<file path="config.mk">
export PLATFORM = ihp-sg13g2
export DESIGN_NAME = pipe_hazard_sched_flat
export DESIGN_NICKNAME = d
export VERILOG_FILES = /design/src/rtl/pipe_hazard_sched_pkg.sv /design/src/rtl/pipe_hazard_sched_if.sv /design/src/rtl/pipe_hazard_sched_sat_counter.sv /design/src/rtl/pipe_hazard_sched.sv /design/src/flat_wrapper.sv
export SDC_FILE = /design/constraint.sdc
export NUM_CORES = 1
export LEC_CHECK = 0
export ABC_CLOCK_PERIOD_IN_PS = 1640
export BUFFER_PORTS_ARGS = -buffer_cell sg13g2_buf_2
export CAP_MARGIN = 20
export CELL_PAD_IN_SITES_DETAIL_PLACEMENT = 1
export CELL_PAD_IN_SITES_GLOBAL_PLACEMENT = 1
export CORE_MARGIN = 17
export CORE_UTILIZATION = 40
export CTS_BUF_LIST = sg13g2_buf_8 sg13g2_buf_16
export CTS_CLUSTER_DIAMETER = 120
export DETAILED_ROUTE_END_ITERATION = 8
export PLACE_DENSITY_LB_ADDON = 0.2
export SLEW_MARGIN = 40
export SYNTH_ARGS = -nofsm -noshare
export SYNTH_HDL_FRONTEND = slang
export SYNTH_HIERARCHICAL = 1
export SYNTH_SLANG_ARGS = --single-unit
</file>
<file path="constraint.sdc">
create_clock -name clk_i -period 1.64 [get_ports clk_i]
set_clock_uncertainty 0.05 [all_clocks]
set_input_delay 0.082 -clock clk_i [delete_from_list [all_inputs] [get_ports clk_i]]
set_output_delay 0.082 -clock clk_i [all_outputs]
set_load 0.02 [all_outputs]
</file>
<file path="src/rtl/pipe_hazard_sched_pkg.sv">
// Shared types and constants for the pipeline hazard scheduler.
package pipe_pkg;

    typedef logic [1:0] state_t;

    localparam state_t ST_RUN      = 2'd0;
    localparam state_t ST_MEM_WAIT = 2'd1;
    localparam state_t ST_ERROR    = 2'd2;

    // Bit positions inside the per-stage Op field.
    localparam int unsigned OP_REGWRITE = 2;
    localparam int unsigned OP_MEMREAD  = 1;
    localparam int unsigned OP_MEMWRITE = 0;
    localparam logic [2:0]  OP_NOP      = 3'b000;

    function automatic logic load_use(
        input logic       ex_valid,
        input logic       ex_memread,
        input logic [4:0] ex_rd,
        input logic [4:0] id_rs1,
        input logic [4:0] id_rs2,
        input logic       id_use_rs2
    );
        return ex_valid && ex_memread && (ex_rd != 5'd0) &&
               ((ex_rd == id_rs1) || (id_use_rs2 && (ex_rd == id_rs2)));
    endfunction

endpackage

</file>
<file path="src/rtl/pipe_hazard_sched_if.sv">
// Bundle between the pipeline datapath (master) and the hazard scheduler (slave).
interface pipe_hazard_sched_if #(
    parameter int unsigned CNT_W = 16
) ();
    logic [4:0]       id_rs1_i;
    logic [4:0]       id_rs2_i;
    logic             id_use_rs2_i;
    logic             id_branch_taken_i;
    logic [4:0]       ex_rd_i;
    logic             ex_memread_i;
    logic             ex_valid_i;
    logic             mem_req_i;
    logic             dmem_ack_i;
    logic             dmem_req_o;
    logic             pc_we_o;
    logic             ifid_we_o;
    logic             exmem_we_o;
    logic             ifid_flush_o;
    logic             idex_bubble_o;
    logic             memwb_bubble_o;
    logic [CNT_W-1:0] stall_cnt_o;
    logic [CNT_W-1:0] flush_cnt_o;
    logic             timeout_o;

    modport master (
        output id_rs1_i, id_rs2_i, id_use_rs2_i, id_branch_taken_i,
        output ex_rd_i, ex_memread_i, ex_valid_i, mem_req_i, dmem_ack_i,
        input  dmem_req_o, pc_we_o, ifid_we_o, exmem_we_o, ifid_flush_o,
        input  idex_bubble_o, memwb_bubble_o, stall_cnt_o, flush_cnt_o, timeout_o
    );

    modport slave (
        input  id_rs1_i, id_rs2_i, id_use_rs2_i, id_branch_taken_i,
        input  ex_rd_i, ex_memread_i, ex_valid_i, mem_req_i, dmem_ack_i,
        output dmem_req_o, pc_we_o, ifid_we_o, exmem_we_o, ifid_flush_o,
        output idex_bubble_o, memwb_bubble_o, stall_cnt_o, flush_cnt_o, timeout_o
    );
endinterface

</file>
<file path="src/rtl/pipe_hazard_sched_sat_counter.sv">
// Saturating up-counter with synchronous active-high clear.
module sat_counter #(
    parameter int unsigned W = 16
) (
    input  logic         clk_i,
    input  logic         rst_i,
    input  logic         inc_i,
    output logic [W-1:0] cnt_o
);
    logic [W-1:0] cnt_q;

    always_ff @(posedge clk_i) begin
        if (rst_i) begin
            cnt_q <= '0;
        end else if (inc_i && (cnt_q != '1)) begin
            cnt_q <= cnt_q + 1'b1;
        end
    end

    assign cnt_o = cnt_q;
endmodule

</file>
<file path="src/rtl/pipe_hazard_sched.sv">
// Per-cycle capture/hold/bubble control for the 5-stage pipeline buffers,
// plus data-memory handshake sequencing and stall/flush performance counters.
module pipe_hazard_sched
    import pipe_pkg::*;
#(
    parameter int unsigned MEM_TIMEOUT = 255,
    parameter int unsigned CNT_W       = 16
) (
    input logic                clk_i,
    input logic                rst_i,
    pipe_hazard_sched_if.slave bus
);
    localparam int unsigned WAIT_W = $clog2(MEM_TIMEOUT + 1);

    state_t            state_q, state_d;
    logic [WAIT_W-1:0] wait_q, wait_d;
    logic              lu, mf, in_wait;
    logic              pc_we, ifid_we, exmem_we, ifid_flush;
    logic              idex_bubble, memwb_bubble, dmem_req;
    logic              stall_inc, flush_inc;

    assign lu = load_use(bus.ex_valid_i, bus.ex_memread_i, bus.ex_rd_i,
                         bus.id_rs1_i, bus.id_rs2_i, bus.id_use_rs2_i);

    always_comb begin
        pc_we        = 1'b0;
        ifid_we      = 1'b0;
        exmem_we     = 1'b0;
        ifid_flush   = 1'b0;
        idex_bubble  = 1'b1;
        memwb_bubble = 1'b1;
        dmem_req     = 1'b0;
        stall_inc    = 1'b0;
        flush_inc    = 1'b0;
        state_d      = state_q;
        wait_d       = wait_q;
        in_wait      = (state_q == ST_MEM_WAIT);
        mf           = 1'b0;

        // Reset and ERROR both fall through to the safe defaults above.
        if (!rst_i && (state_q == ST_RUN || state_q == ST_MEM_WAIT)) begin
            dmem_req = in_wait | bus.mem_req_i;
            mf       = in_wait ? !bus.dmem_ack_i : (bus.mem_req_i && !bus.dmem_ack_i);

            if (mf) begin
                idex_bubble  = 1'b0;
                memwb_bubble = 1'b1;
                stall_inc    = 1'b1;
            end else if (lu) begin
                exmem_we     = 1'b1;
                memwb_bubble = 1'b0;
                stall_inc    = 1'b1;
            end else begin
                pc_we        = 1'b1;
                ifid_we      = 1'b1;
                exmem_we     = 1'b1;
                idex_bubble  = 1'b0;
                memwb_bubble = 1'b0;
                ifid_flush   = bus.id_branch_taken_i;
                flush_inc    = bus.id_branch_taken_i;
            end

            if (in_wait) begin
                if (bus.dmem_ack_i) begin
                    state_d = ST_RUN;
                end else begin
                    wait_d = wait_q + 1'b1;
                    if (wait_d >= WAIT_W'(MEM_TIMEOUT)) begin
                        state_d = ST_ERROR;
                    end
                end
            end else if (mf) begin
                state_d = ST_MEM_WAIT;
                wait_d  = '0;
            end
        end
    end

    always_ff @(posedge clk_i) begin
        if (rst_i) begin
            state_q <= ST_RUN;
            wait_q  <= '0;
        end else begin
            state_q <= state_d;
            wait_q  <= wait_d;
        end
    end

    sat_counter #(.W(CNT_W)) u_stall_cnt (
        .clk_i (clk_i),
        .rst_i (rst_i),
        .inc_i (stall_inc),
        .cnt_o (bus.stall_cnt_o)
    );

    sat_counter #(.W(CNT_W)) u_flush_cnt (
        .clk_i (clk_i),
        .rst_i (rst_i),
        .inc_i (flush_inc),
        .cnt_o (bus.flush_cnt_o)
    );

    assign bus.pc_we_o        = pc_we;
    assign bus.ifid_we_o      = ifid_we;
    assign bus.exmem_we_o     = exmem_we;
    assign bus.ifid_flush_o   = ifid_flush;
    assign bus.idex_bubble_o  = idex_bubble;
    assign bus.memwb_bubble_o = memwb_bubble;
    assign bus.dmem_req_o     = dmem_req;
    assign bus.timeout_o      = (state_q == ST_ERROR);
endmodule

</file>
<file path="src/flat_wrapper.sv">
// flat-port wrapper written by rule: the top's interface ports become plain ports
module pipe_hazard_sched_flat import pipe_pkg::*;
#(
    parameter int unsigned MEM_TIMEOUT = 255,
    parameter int unsigned CNT_W       = 16
)
  (clk_i, rst_i, bus_id_rs1_i, bus_id_rs2_i, bus_id_use_rs2_i, bus_id_branch_taken_i, bus_ex_rd_i, bus_ex_memread_i, bus_ex_valid_i, bus_mem_req_i, bus_dmem_ack_i, bus_dmem_req_o, bus_pc_we_o, bus_ifid_we_o, bus_exmem_we_o, bus_ifid_flush_o, bus_idex_bubble_o, bus_memwb_bubble_o, bus_stall_cnt_o, bus_flush_cnt_o, bus_timeout_o);
  pipe_hazard_sched_if #(.CNT_W(CNT_W)) bus_i ();
  input logic clk_i;
  input logic rst_i;
  input wire logic [$bits(bus_i.id_rs1_i)-1:0] bus_id_rs1_i;
  input wire logic [$bits(bus_i.id_rs2_i)-1:0] bus_id_rs2_i;
  input wire logic [$bits(bus_i.id_use_rs2_i)-1:0] bus_id_use_rs2_i;
  input wire logic [$bits(bus_i.id_branch_taken_i)-1:0] bus_id_branch_taken_i;
  input wire logic [$bits(bus_i.ex_rd_i)-1:0] bus_ex_rd_i;
  input wire logic [$bits(bus_i.ex_memread_i)-1:0] bus_ex_memread_i;
  input wire logic [$bits(bus_i.ex_valid_i)-1:0] bus_ex_valid_i;
  input wire logic [$bits(bus_i.mem_req_i)-1:0] bus_mem_req_i;
  input wire logic [$bits(bus_i.dmem_ack_i)-1:0] bus_dmem_ack_i;
  output wire logic [$bits(bus_i.dmem_req_o)-1:0] bus_dmem_req_o;
  output wire logic [$bits(bus_i.pc_we_o)-1:0] bus_pc_we_o;
  output wire logic [$bits(bus_i.ifid_we_o)-1:0] bus_ifid_we_o;
  output wire logic [$bits(bus_i.exmem_we_o)-1:0] bus_exmem_we_o;
  output wire logic [$bits(bus_i.ifid_flush_o)-1:0] bus_ifid_flush_o;
  output wire logic [$bits(bus_i.idex_bubble_o)-1:0] bus_idex_bubble_o;
  output wire logic [$bits(bus_i.memwb_bubble_o)-1:0] bus_memwb_bubble_o;
  output wire logic [$bits(bus_i.stall_cnt_o)-1:0] bus_stall_cnt_o;
  output wire logic [$bits(bus_i.flush_cnt_o)-1:0] bus_flush_cnt_o;
  output wire logic [$bits(bus_i.timeout_o)-1:0] bus_timeout_o;
  assign bus_i.id_rs1_i = bus_id_rs1_i;
  assign bus_i.id_rs2_i = bus_id_rs2_i;
  assign bus_i.id_use_rs2_i = bus_id_use_rs2_i;
  assign bus_i.id_branch_taken_i = bus_id_branch_taken_i;
  assign bus_i.ex_rd_i = bus_ex_rd_i;
  assign bus_i.ex_memread_i = bus_ex_memread_i;
  assign bus_i.ex_valid_i = bus_ex_valid_i;
  assign bus_i.mem_req_i = bus_mem_req_i;
  assign bus_i.dmem_ack_i = bus_dmem_ack_i;
  assign bus_dmem_req_o = bus_i.dmem_req_o;
  assign bus_pc_we_o = bus_i.pc_we_o;
  assign bus_ifid_we_o = bus_i.ifid_we_o;
  assign bus_exmem_we_o = bus_i.exmem_we_o;
  assign bus_ifid_flush_o = bus_i.ifid_flush_o;
  assign bus_idex_bubble_o = bus_i.idex_bubble_o;
  assign bus_memwb_bubble_o = bus_i.memwb_bubble_o;
  assign bus_stall_cnt_o = bus_i.stall_cnt_o;
  assign bus_flush_cnt_o = bus_i.flush_cnt_o;
  assign bus_timeout_o = bus_i.timeout_o;
  pipe_hazard_sched #(.MEM_TIMEOUT(MEM_TIMEOUT), .CNT_W(CNT_W)) u_core (.clk_i(clk_i), .rst_i(rst_i), .bus(bus_i));
endmodule
</file>
# --- Word level (Yosys, flattened, before mapping) ---
# Cells that the tools add are included.
totals:
  rom_bits: 0
  out_inout_bits: 40
  inputBits: 23
  memories: 0
  ramBits: 0
  latch_bits: 0
  ff_bits: 42
classes:
  mux: 24
  n_addsub: 3
  n_shift: 0
  n_div: 0
  magnitude_cmp: 1
  n_mul: 0
  eq_ne: 8
  bitwise_logic: 1
  reduce_logical: 17
op_table:
  columns: ["operator", "n"]
  rows:
  - ["adder 16 x 1 -> 16 bit, second input constant", 2]
  - ["inequality test 16 bit, second input constant", 2]
  - ["2-to-1 mux 8 bit", 3]
  - ["2-to-1 mux 1 bit", 17]
  - ["== test 5 bit", 2]
  - ["adder 8 x 1 -> 8 bit, second input constant", 1]
  - [">= comparator 8 bit, second input constant", 1]
  - ["logical AND 1 bit", 8]
  - ["2-to-1 mux 2 bit", 4]
  - ["AND reduction 3 bit", 2]
  - ["nonzero test 5 bit", 1]
  - ["inequality test 3 bit, second input constant", 1]
  - ["== test 2 x 1 -> 1 bit, second input constant", 1]
  - ["== test 2 bit, second input constant", 1]
  - ["logical NOT 1 bit", 2]
  - ["logical NOT 2 bit", 1]
  - ["logical OR 1 bit", 2]
  - ["inequality test 2 bit, second input constant", 1]
  - ["nonzero test 2 bit", 1]
  - ["bitwise OR 1 bit", 1]

# --- Longest topological paths before layout ---
# Gate-level depths: netlist of the first run.
depth:
  ltp_word: 8
  mapped_depth: 9
  depth_no_buf: 9

# --- By module ---
# Netlist of the first run, hierarchy kept.
by_module_without_submodules:
  columns: ["mod", "area_each_um2", "cells_each", "seq_area_each_um2", "n_inst"]
  rows:
  - ["sat_counter", 1571.3, 96, 783.8, 2]
  - ["pipe_hazard_sched", 1349.7, 100, 489.9, 1]

# --- Worst setup path before layout of the first run ---
# No wires, ideal clock.
synth_path:
  kind: "reg-to-reg"
  start: "register u_core.state_q[1]"
  end: "register u_core.u_flush_cnt.cnt_q[11] (netlist: u_core/u_flush_cnt/cnt_o[11])"
  arrival_time_ns: 1.562
  slack_ns: -0.094
  path_buffers: 0
  stages_incl_launch_ff: 10
  t_required_ns: 1.468
  synth_period_minus_slack_ns: 1.734
  setup_time_ns: 0.122
  path_cell_list: "dfrbpq_1 nand2b_2 a21oi_1 nand2b_1 inv_1 and3_1 nand2_1 nor3_2 and2_1 mux2_1"
synth_via:
  elab_chain_len: 5
  word_cells_on_any_way: 8
  cone_classes: "eq/ne: 1; mux: 3; reduce/logical: 4"
synth_lines:
  columns: ["element", "line", "text"]
  rows:
  - ["start: declaration", "pipe_hazard_sched.sv:15", "state_t state_q, state_d;"]
  - ["start signal: assignment", "pipe_hazard_sched.sv:84", "state_q <= state_d;"]
  - ["== test 2 x 1 -> 1 bit / logical NOT 2 bit (equally long branches)", "pipe_hazard_sched.sv:37, pipe_hazard_sched.sv:41", null]
  - ["2-to-1 mux 1 bit / logical OR 1 bit (equally long branches)", "pipe_hazard_sched.sv:43, pipe_hazard_sched.sv:41", null]
  - ["2-to-1 mux 1 bit / logical AND 1 bit (equally long branches)", null, null]
  - ["2-to-1 mux 1 bit *", null, null]
  - ["named net bus_ifid_flush_o", "flat_wrapper.sv:24", "output wire logic [$bits(bus_i.ifid_flush_o)-1:0] bus_ifid_flush_o;"]
  - ["logical AND 1 bit *", "pipe_hazard_sched_sat_counter.sv:15", "end else if (inc_i && (cnt_q != '1)) begin"]
  - ["end signal: assignment", "pipe_hazard_sched_sat_counter.sv:16", "cnt_q <= cnt_q + 1'b1;"]
  - ["end: declaration", "pipe_hazard_sched_sat_counter.sv:10", "logic [W-1:0] cnt_q;"]
# The timed path passes the listed nets; every way through them passes the cells marked *.
# A chain may end at the register's enable or synchronous reset.

# --- Final worst setup path of the first run ---
layout_path:
  start: "input bus_ex_rd_i[0]"
  end: "register u_core.u_flush_cnt.cnt_q[6] (netlist: u_core/u_flush_cnt/cnt_o[6])"
layout_via:
  elab_chain_len: 8
  word_cells_on_any_way: 11
  cone_classes: "eq/ne: 2; mux: 3; reduce/logical: 6"
layout_lines:
  columns: ["element", "line", "text"]
  rows:
  - ["start: declaration", "flat_wrapper.sv:15", "input wire logic [$bits(bus_i.ex_rd_i)-1:0] bus_ex_rd_i;"]
  - ["== test 5 bit", "pipe_hazard_sched_pkg.sv:25", "((ex_rd == id_rs1) || (id_use_rs2 && (ex_rd == id_rs2)));"]
  - ["logical AND 1 bit", "pipe_hazard_sched_pkg.sv:25", null]
  - ["logical OR 1 bit", "pipe_hazard_sched_pkg.sv:25", null]
  - ["logical AND 1 bit *", "pipe_hazard_sched_pkg.sv:24", "return ex_valid && ex_memread && (ex_rd != 5'd0) &&"]
  - ["2-to-1 mux 1 bit *", "pipe_hazard_sched.sv:49", "end else if (lu) begin"]
  - ["2-to-1 mux 1 bit *", "pipe_hazard_sched.sv:45", "if (mf) begin"]
  - ["2-to-1 mux 1 bit *", "pipe_hazard_sched.sv:41", "if (!rst_i && (state_q == ST_RUN || state_q == ST_MEM_WAIT)) begin"]
  - ["logical AND 1 bit *", "pipe_hazard_sched_sat_counter.sv:15", null]
# Every way passes the cells marked *; elsewhere a longest branch is shown, timed or not.

==> results of run 1 <==
report_power, final:
| part | switching (uW) | internal, uW |
|---|---|---|
| Sequential | 6.76 | 1390 |
| Combinational | 73.8 | 47.2 |
| Clock | 282 | 414 |
stage by stage:
| stage | area, sq um | hold slack (ns) | utilization | power [uW] |
|---|---|---|---|---|
| 3_5_place_dp | 5470 | 0.271 | 0.508 | 1530 |
| 3_3_place_gp | 5470 | 0.252 | 0.508 | 1530 |
| 6_report | 5780 | 0.122 | 0.536 | 2220 |
| 4_1_cts | 5720 | 0.119 | 0.531 | 2230 |
| 2_1_floorplan | 4780 | 0.174 | - | 1480 |
| 5_1_grt | 5780 | 0.136 | 0.536 | 2300 |
placed cells by master, fill, tap and decap left out, types with 7 or more instances in the layout:
cell,n
sg13g2_buf_2,66
sg13g2_nor2b_1,11
sg13g2_buf_1,21
sg13g2_nor2_1,30
sg13g2_nand3_1,17
sg13g2_inv_1,22
sg13g2_and2_1,10
sg13g2_buf_8,9
sg13g2_tiehi,42
sg13g2_a21oi_1,34
sg13g2_nand4_1,14
sg13g2_nand2_1,11
sg13g2_dfrbpq_1,41
sg13g2_xor2_1,7
sg13g2_o21ai_1,29
cell type report:
class,instances,area [sq um],area share
clock buffer,9,212,0.0367
clock inverter,6,32.7,0.00565
timing repair buffer,87,751,0.130
tie,42,305,0.0527
inverter,17,94.3,0.0163
sequential,42,2060,0.356
multi-input combinational,226,2320,0.402
sequential cells by signal, indices dropped and copies added (netlist names):
| name | cells |
|---|---|
| u_core/state_q | 2 |
| u_core/u_flush_cnt/cnt_o | 16 |
| u_core/u_stall_cnt/cnt_o | 16 |
| u_core/wait_q | 8 |
final timing paths:
kind	from	end	slack (ns)
max	bus_ex_rd_i[0]	u_core/u_flush_cnt/cnt_o[6]$_SDFFE_PP0P_	0.14
min reg2reg	u_core/state_q[1]$_SDFFE_PP0P_	u_core/state_q[1]$_SDFFE_PP0P_	0.27
min	bus_dmem_ack_i	u_core/state_q[0]$_SDFFE_PP0P_	0.12
max reg2reg	u_core/state_q[1]$_SDFFE_PP0P_	u_core/u_flush_cnt/cnt_o[6]$_SDFFE_PP0P_	0.14
worst min-delay path, cell delays in order:
cell and delay, ns:
sg13g2_buf_2 0.08, sg13g2_nor2b_1 0.05, sg13g2_nand2b_1 0.04, sg13g2_a21oi_1 0.05
timing repair:
action	in CTS	in global routing
setup endpoints to repair	0	18
setup buffers	0	3
resized for setup	0	4
per-layer routing:
| metal | vias to the layer above | GRT usage | share of wire | wire length, um |
|---|---|---|---|---|
| Metal1 | 1309 | - | - | - |
| Metal3 | 24 | 0.103 | 0.40 | 4020 |
| Metal4 | 0 | 0 | 0.0083 | 84 |
| Metal5 | - | 0 | 0 | 0 |
| Metal2 | 1117 | 0.201 | 0.59 | 6030 |
logic make-up (layout without fill, tap and decap cells):
family,count (synthesis),after routing,share of synthesized area
mux,6,6,0.0242
xor+xnor,10,10,0.0323
buf+inv,21,119,0.0271
compound gates,71,71,0.148
simple gates,139,139,0.306
flops,42,42,0.458
other cells,3,42,0.00485
==> results, run 1 <==
- The run finished with clean final reports.
- The number of stages on the worst setup path is 12.
- On the critical path, the stage with the largest delay is an instance of sg13g2_and4_1.
- Dividing the final minimum period by the clock period gives 0.915.
- The critical path contains buffers and inverters numbering 3 combined.
- Of all nets on the critical path, the largest fanout is 4.
- The commonest cells after synthesis are sg13g2_dfrbpq_1 (42), sg13g2_a21oi_1 (34), sg13g2_nor2_1 (30).
- The critical path is of the input pin to flop type.
- Including well taps, the total number of placed cells is 411.
- The total number of clock tree sinks is 42.
- The worst-case IR drop observed on VDD is 2.80 mV.
- The core outline area is approximately 11000 sq um.
- The routed design could run at a clock period as short as 1.50 ns.
- The peak clock frequency supported by timing is between 600 and 700 MHz.
- The repair_antennas step left the layout with diodes totalling 0.
- The number of hold buffers added after CTS is 0.
- The first global-routing pass estimated 16.3 mm of wire.
- Across all layers, the routed design uses between 2000 and 2500 vias.
- The global router's overall resource usage is 0.0728.
- After global routing the overflow that remains totals 0.
- The final hold violation count came to 0.
- The number of top-level pins is 63.
- The deepest level of the CTS H-tree is 3.
- The data arrival time of the critical path is 1.50 ns.
- The remaining antenna violation count after routing is 0.
- Dividing the synthesized area by the synthesized cell count gives around 15 sq um.
- In the final design database the tool counted 448 nets.
- The initial antenna violation count is 0.
- The clock slew seen by the registers of the worst setup and hold paths is about 0.030 ns.
- The inserted tap cell count is 0.
- Of the cells placed in the final design, the portion with a size suffix greater than 1 is 0.217.
- Setup violations remaining at the end of the flow were counted as 0.
- Dividing the detail-routed via count by the number of cells gives around 5.7.
- Measured in cells, the most critical reg-to-reg path has a length of 9.
- The worst slew margin relative to its limit is 0.849.
- The die covers approximately 20000 sq um.
- The count of unique library cells instantiated by Yosys is 29.
- The die is 140 um tall.
- The count of pins over their slew limit is 0.
- In this run, synthesis produced a sequential element count of 42.
- After synthesis, the cell types taking the most area are sg13g2_dfrbpq_1 (46%), sg13g2_a21oi_1 (6.9%), sg13g2_o21ai_1 (5.9%).
- The worst setup path is captured at a flop.
- The share of the Yosys chip area taken by registers is 0.458.
- The power density relative to cell area is 384 nW/um^2.
- The area growth from synthesis to layout is 28.6%.
- For this run, the detailed router's first-pass iteration total came to 4.
- The TritonCTS buffer count is 9.
- Timing analysis after detailed placement gives a worst setup slack of -0.0230 ns.
- The count of buffers inserted at the top-level ports is 62.
- The number of buffers on the longest clock path is 2.
- The root buffer selected by CTS is sg13g2_buf_8.
- At the pin with the least slew margin, the transition time is 0.378 ns.
- TritonCTS built the clock tree.
- Broken down by cell family, the worst path's largest delay share belongs to simple AND/OR/NAND/NOR gates.
- The die extent in x is 140 um.
- The total leakage power is around 0.29 uW.
- The via count of the first global-routing pass was 2538.
- Setup slack on the critical path of the routed design comes to 0.140 ns.
- In this run the worst hold path is classified as input pin to flop.
- After detailed routing, the average wire length per cell comes to 23.6 um.
- Of all cell types, the one taking the most synthesized area is sg13g2_dfrbpq_1.
- The routed design has 10.1 mm of wire.
- The data required time of the critical path is between 1.5 and 2 ns.
- Excluding fillers, the count of instances in the completed layout stands at 429.
- After detailed routing, the number of remaining DRC violations is 0.
- After the first detailed-routing iteration, the DRC count stood at about 160.
- Entering global routing, the biggest net connects 9 pins.
- In the synthesized netlist the dominant register cell turns out to be sg13g2_dfrbpq_1.
- The number of max-fanout violations in the final report came to 0.
- Of the post-synthesis cell area, the dominant cell type holds 0.458.
- The weighted congestion reported at the end of routability-driven placement is 0.481.
- The most common cell in the synthesized netlist is sg13g2_dfrbpq_1.
- The element type at the critical path start is an input pin.
- The HPWL after detailed placement is approximately 7.9 mm.
- The netlist area before placement is approximately 4500 sq um.
- Traced cell by cell, the critical path runs through buf_2 > buf_1 > nor4_2 > nand2b_1 > nand3_1 > a21o_1 > buf_1 > and3_2 > and4_1 > nand4_1 > a21o_1 > a21oi_1.
- The cell count of the worst hold path is 4.
- For this configuration, the core starts out at a cell density of 0.417.
- The number of placement rows is 27.
- The clock latency at the later pin of the worst-skew pair is 0.17 ns.
- Synthesis produced 292 cells.
- The delay contributed by the slowest stage of the critical path is 0.20 ns.
- The count of max-cap constraint violations is 0.
- The aggregate negative setup slack is 0 ns.
- The Yosys step of the flow raised 6 warnings.
- The number of fillers in the final layout is 782.
(Power assumes the default switching activity.)
==> inputs of run 2 (changes only) <==
--- a/config.mk
+++ b/config.mk
@@ -5,13 +5,13 @@
 export SDC_FILE = /design/constraint.sdc
 export NUM_CORES = 1
 export LEC_CHECK = 0
-export ABC_CLOCK_PERIOD_IN_PS = 1640
+export ABC_CLOCK_PERIOD_IN_PS = 1700
 export BUFFER_PORTS_ARGS = -buffer_cell sg13g2_buf_2
 export CAP_MARGIN = 20
 export CELL_PAD_IN_SITES_DETAIL_PLACEMENT = 1
 export CELL_PAD_IN_SITES_GLOBAL_PLACEMENT = 1
 export CORE_MARGIN = 17
-export CORE_UTILIZATION = 40
+export CORE_UTILIZATION = 43
 export CTS_BUF_LIST = sg13g2_buf_8 sg13g2_buf_16
 export CTS_CLUSTER_DIAMETER = 120
 export DETAILED_ROUTE_END_ITERATION = 8
==> constraint.sdc (replaced) <==
create_clock -name clk_i -period 1.7 [get_ports clk_i]
set_clock_uncertainty 0.05 [all_clocks]
set_input_delay 0.17 -clock clk_i [delete_from_list [all_inputs] [get_ports clk_i]]
set_output_delay 0.17 -clock clk_i [all_outputs]
set_load 0.02 [all_outputs]
==> run 2 against run 1 <==
Compared with the run above: non-clock buffer count up 6; worst setup slack better by 0.0096 ns; via count up 2.5%; register-to-register slack better by 0.04 ns; wire length up 4.0%; global-route usage up 0.77 points; flip-flop and latch count unchanged; first-iteration DRC count down 22%; sequential power down 4%; critical path depth unchanged; largest cell class unchanged; largest power group unchanged.
==> results, run 2 (synthesis gave the netlist of run 1 again) <==
- The flow ran to the end, and the final reports show no timing, DRC or antenna violations.
- The pin count of the biggest net entering global routing is 9 (unchanged).
- The critical register-to-register path startpoint is u_core/state_q[0]$_SDFFE_PP0P_.
- The delay contributed by the slowest stage of the critical path is 0.24 ns (+0.04 ns).
- The worst hold path begins at rst_i.
- The detailed placement HPWL is 8.19 mm (+3.3%).
- The final-stage net count was 454 (+1.3%).
- The total leakage power was 0.238 uW (-19%).
- The total inserted antenna cells was 0 (unchanged).
- The worst hold-check slack is 0.144 ns (+0.0219 ns).
- The routed length on Metal4 is 186 um (+120%).
- The ratio of final minimum period to clock period is 0.912.
- The ratio of routed vias to standard cells is 5.77 (+1.1%).
- The count of pins over their slew limit is 0 (unchanged).
- Setup repair after global routing left no endpoint under its margin.
- The die extent in x was 136 um (-2.7%).
- The via count of the first global-routing pass is 2582 (+1.7%).
- The clock latency at the later pin of the worst-skew pair came to 0.17 ns (about the same).
- The data required time of the critical path is 1.70 ns (+0.06 ns).
- The number of cells in the design after placement is 414 (+0.73%).
- The area of the die is 18600 sq um (-5.3%).
- The path type of the worst min-delay path is input pin to flop.
- The core outline area is 10000 sq um (-7.2%).
- The topmost layer with routed signal wires is Metal4.
- The data arrival time of the critical path is 1.55 ns (+0.05 ns).
- The sum of Metal3 wire segment lengths after detailed routing is 3.87 mm (-3.7%).
- The global router's overall resource usage is 0.0805 (+0.00769).
- The y dimension of the die is 136 um (-2.7%).
- The cell sitting at the root of the clock tree is a sg13g2_buf_8.
- The end-of-flow core utilization came to 0.579 (+0.0433).
- The final hold violation count is 0 (unchanged).
- The detailed-router iteration count before antenna repair came to 4 (unchanged).
- The number of buffers on the longest clock path is 2 (unchanged).
- The global-route wire length before repair is 16.7 mm (+2.4%).
- The initial antenna violation count is 0 (unchanged).
- The share of final-layout standard cells stronger than drive strength 1 was 0.202 (-0.0145).
- The deepest level of the CTS H-tree is 3 (unchanged).
- The power density relative to cell area is 371 nW/um^2 (-3.5%).
- The TritonCTS buffer count is 9 (unchanged).
- In the layout the commonest cells are sg13g2_buf_2 (64), sg13g2_tiehi (42), sg13g2_dfrbpq_1 (41).
- The most critical setup path has its startpoint at bus_ex_rd_i[4].
- The clock slew seen by the registers of the worst setup and hold paths is 0.03 ns (about the same).
- The total number of clock tree sinks is 42 (unchanged).
- The critical path endpoint category is a flop.
- The iteration-0 DRC count of the detailed router is 124 (-22%).
- The inserted tap cell count is 0 (unchanged).
- The count of max-cap constraint violations is 0 (unchanged).
- The total global routing overflow is 0 (unchanged).
- The maximum net fanout on the critical path is 5 (+1).
- The worst setup path is launched from an input pin.
- The number of top-level pins came to 63 (unchanged).
- From synthesis to final layout, the design area changed by 29.0%.
- Based on the critical path, the design can be clocked at up to 645 MHz.
- The routed via count is 2511 (+2.5%).
- The maximum VDD drop is 4.00 mV (+43%).
- The critical path goes through buf_2 > nor4_1 > nand2b_1 > nand3_1 > a21o_1 > buf_1 > and3_2 > nand4_1 > nor4_2 > buf_1 > o21ai_1 > nor2b_1.
- The detailed-route wire length is 10.5 mm (+4.0%).
- The pin slew with the least headroom to its limit is 0.373 ns (-0.00445 ns).
- The most common library cell in the layout ignoring fill and taps is sg13g2_buf_2.
- The worst slew margin relative to its limit is 0.851 (+0.00178).
- Counting I/O delays and the setup requirement, the final critical path takes 1.55 ns.
- The number of hold buffers added after CTS is 0 (unchanged).
- The cell with the largest stage delay on the worst path is sg13g2_nor4_2.
- The wire length on Metal2 is 6.48 mm (+7.5%).
- The starting density of the core is 0.449 (+0.0324).
- The residual DRC count is 0 (unchanged).
- The setup path with the least slack is of type input pin to flop.
- The weighted congestion reported at the end of routability-driven placement came to 0.476 (-1.0%).
- The number of non-filler instances in the completed layout is 435 (+1.4%).
- The TritonCTS clock tree is built.
- The setup-violating endpoint count in the final report is 0 (unchanged).
- The number of max-fanout violations in the final report is 0 (unchanged).
- The number of buffer and inverter stages on the critical path is 3 (unchanged).
- The count of buffers inserted at the top-level ports is 62 (unchanged).
- The cell occurring most often along the worst timing path is sg13g2_buf_1.
- The remaining antenna violation count after routing is 0 (unchanged).
- The wire length per cell after detailed routing is 24.2 um (+2.6%).
- Broken down by cell family, the worst path's largest delay share belongs to simple AND/OR/NAND/NOR gates.
- The number of placement rows is 26 (-3.7%).
==> run 2: cell count changes in the layout (fill, tap and decap cells not counted), sizes merged <==
cell and change:
buf +6
==> run 2: per-layer routing <==
layer / vias to the layer above / track usage
Metal5: - / 0
Metal3: 37 / 0.109
Metal2: 1154 / 0.227
Metal4: 0 / 0
Metal1: 1320 / -
==> run 2: path summary, 6_finish.rpt <==
| check | endpoint | slack, ns | cells after the start |
|---|---|---|---|
| worst min register to register | u_core/state_q[1]$_SDFFE_PP0P_ | 0.26 | 2 |
| worst min-delay path | u_core/u_stall_cnt/cnt_o[12]$_SDFFE_PP0P_ | 0.14 | 2 |
| worst max register to register | u_core/u_stall_cnt/cnt_o[9]$_SDFFE_PP0P_ | 0.18 | 9 |
| worst max-delay path | u_core/u_flush_cnt/cnt_o[13]$_SDFFE_PP0P_ | 0.15 | 12 |
==> run 2: repair_timing <==
| action | 4_1_cts | 5_1_grt |
|---|---|---|
| endpoints found under the setup margin | 0 | 14 |
| gates resized for setup | 0 | 2 |
| setup buffers | 0 | 6 |
==> run 2: worst reg2reg max path, stage delays in order (launching register included) <==
cell and delay, ns:
sg13g2_dfrbpq_1 0.24, sg13g2_nor2_1 0.08, sg13g2_nand2b_1 0.10, sg13g2_or2_1 0.17, sg13g2_o21ai_1 0.06, sg13g2_buf_2 0.11
sg13g2_nand2_1 0.08, sg13g2_nor3_2 0.18, sg13g2_nand3b_1 0.17, sg13g2_mux2_1 0.16
==> run 2: stage by stage <==
| step | area, sq um | setup WS [ns] | TNS [ns] | power [uW] |
|---|---|---|---|---|
| after global placement | 5490 | 0.0206 | 0 | 1480 |
| final | 5800 | 0.149 | 0 | 2150 |
| after floorplan | 4780 | 0.000845 | 0 | 1430 |
| after global routing | 5800 | 0.0209 | 0 | 2220 |
| after detailed placement | 5490 | -0.0148 | -0.0182 | 1480 |
| after CTS | 5740 | 0.0338 | 0 | 2160 |
==> run 2: power by group <==
group / internal (uW) / switching (uW) / total (uW)
sequential: 1350 / 6.30 / 1350
clock: 400 / 275 / 675
combinational: 46.1 / 74.3 / 120
==> run 2: area by class of cell <==
type / instances / area, sq um
clock buffers: 9 / 212
clock inverters: 6 / 32.7
fillers: 746 / 4210
inverters: 17 / 92.5
multi-input cells: 226 / 2300
flip-flops and latches: 42 / 2060
tie cells: 42 / 305
repair buffers: 93 / 791
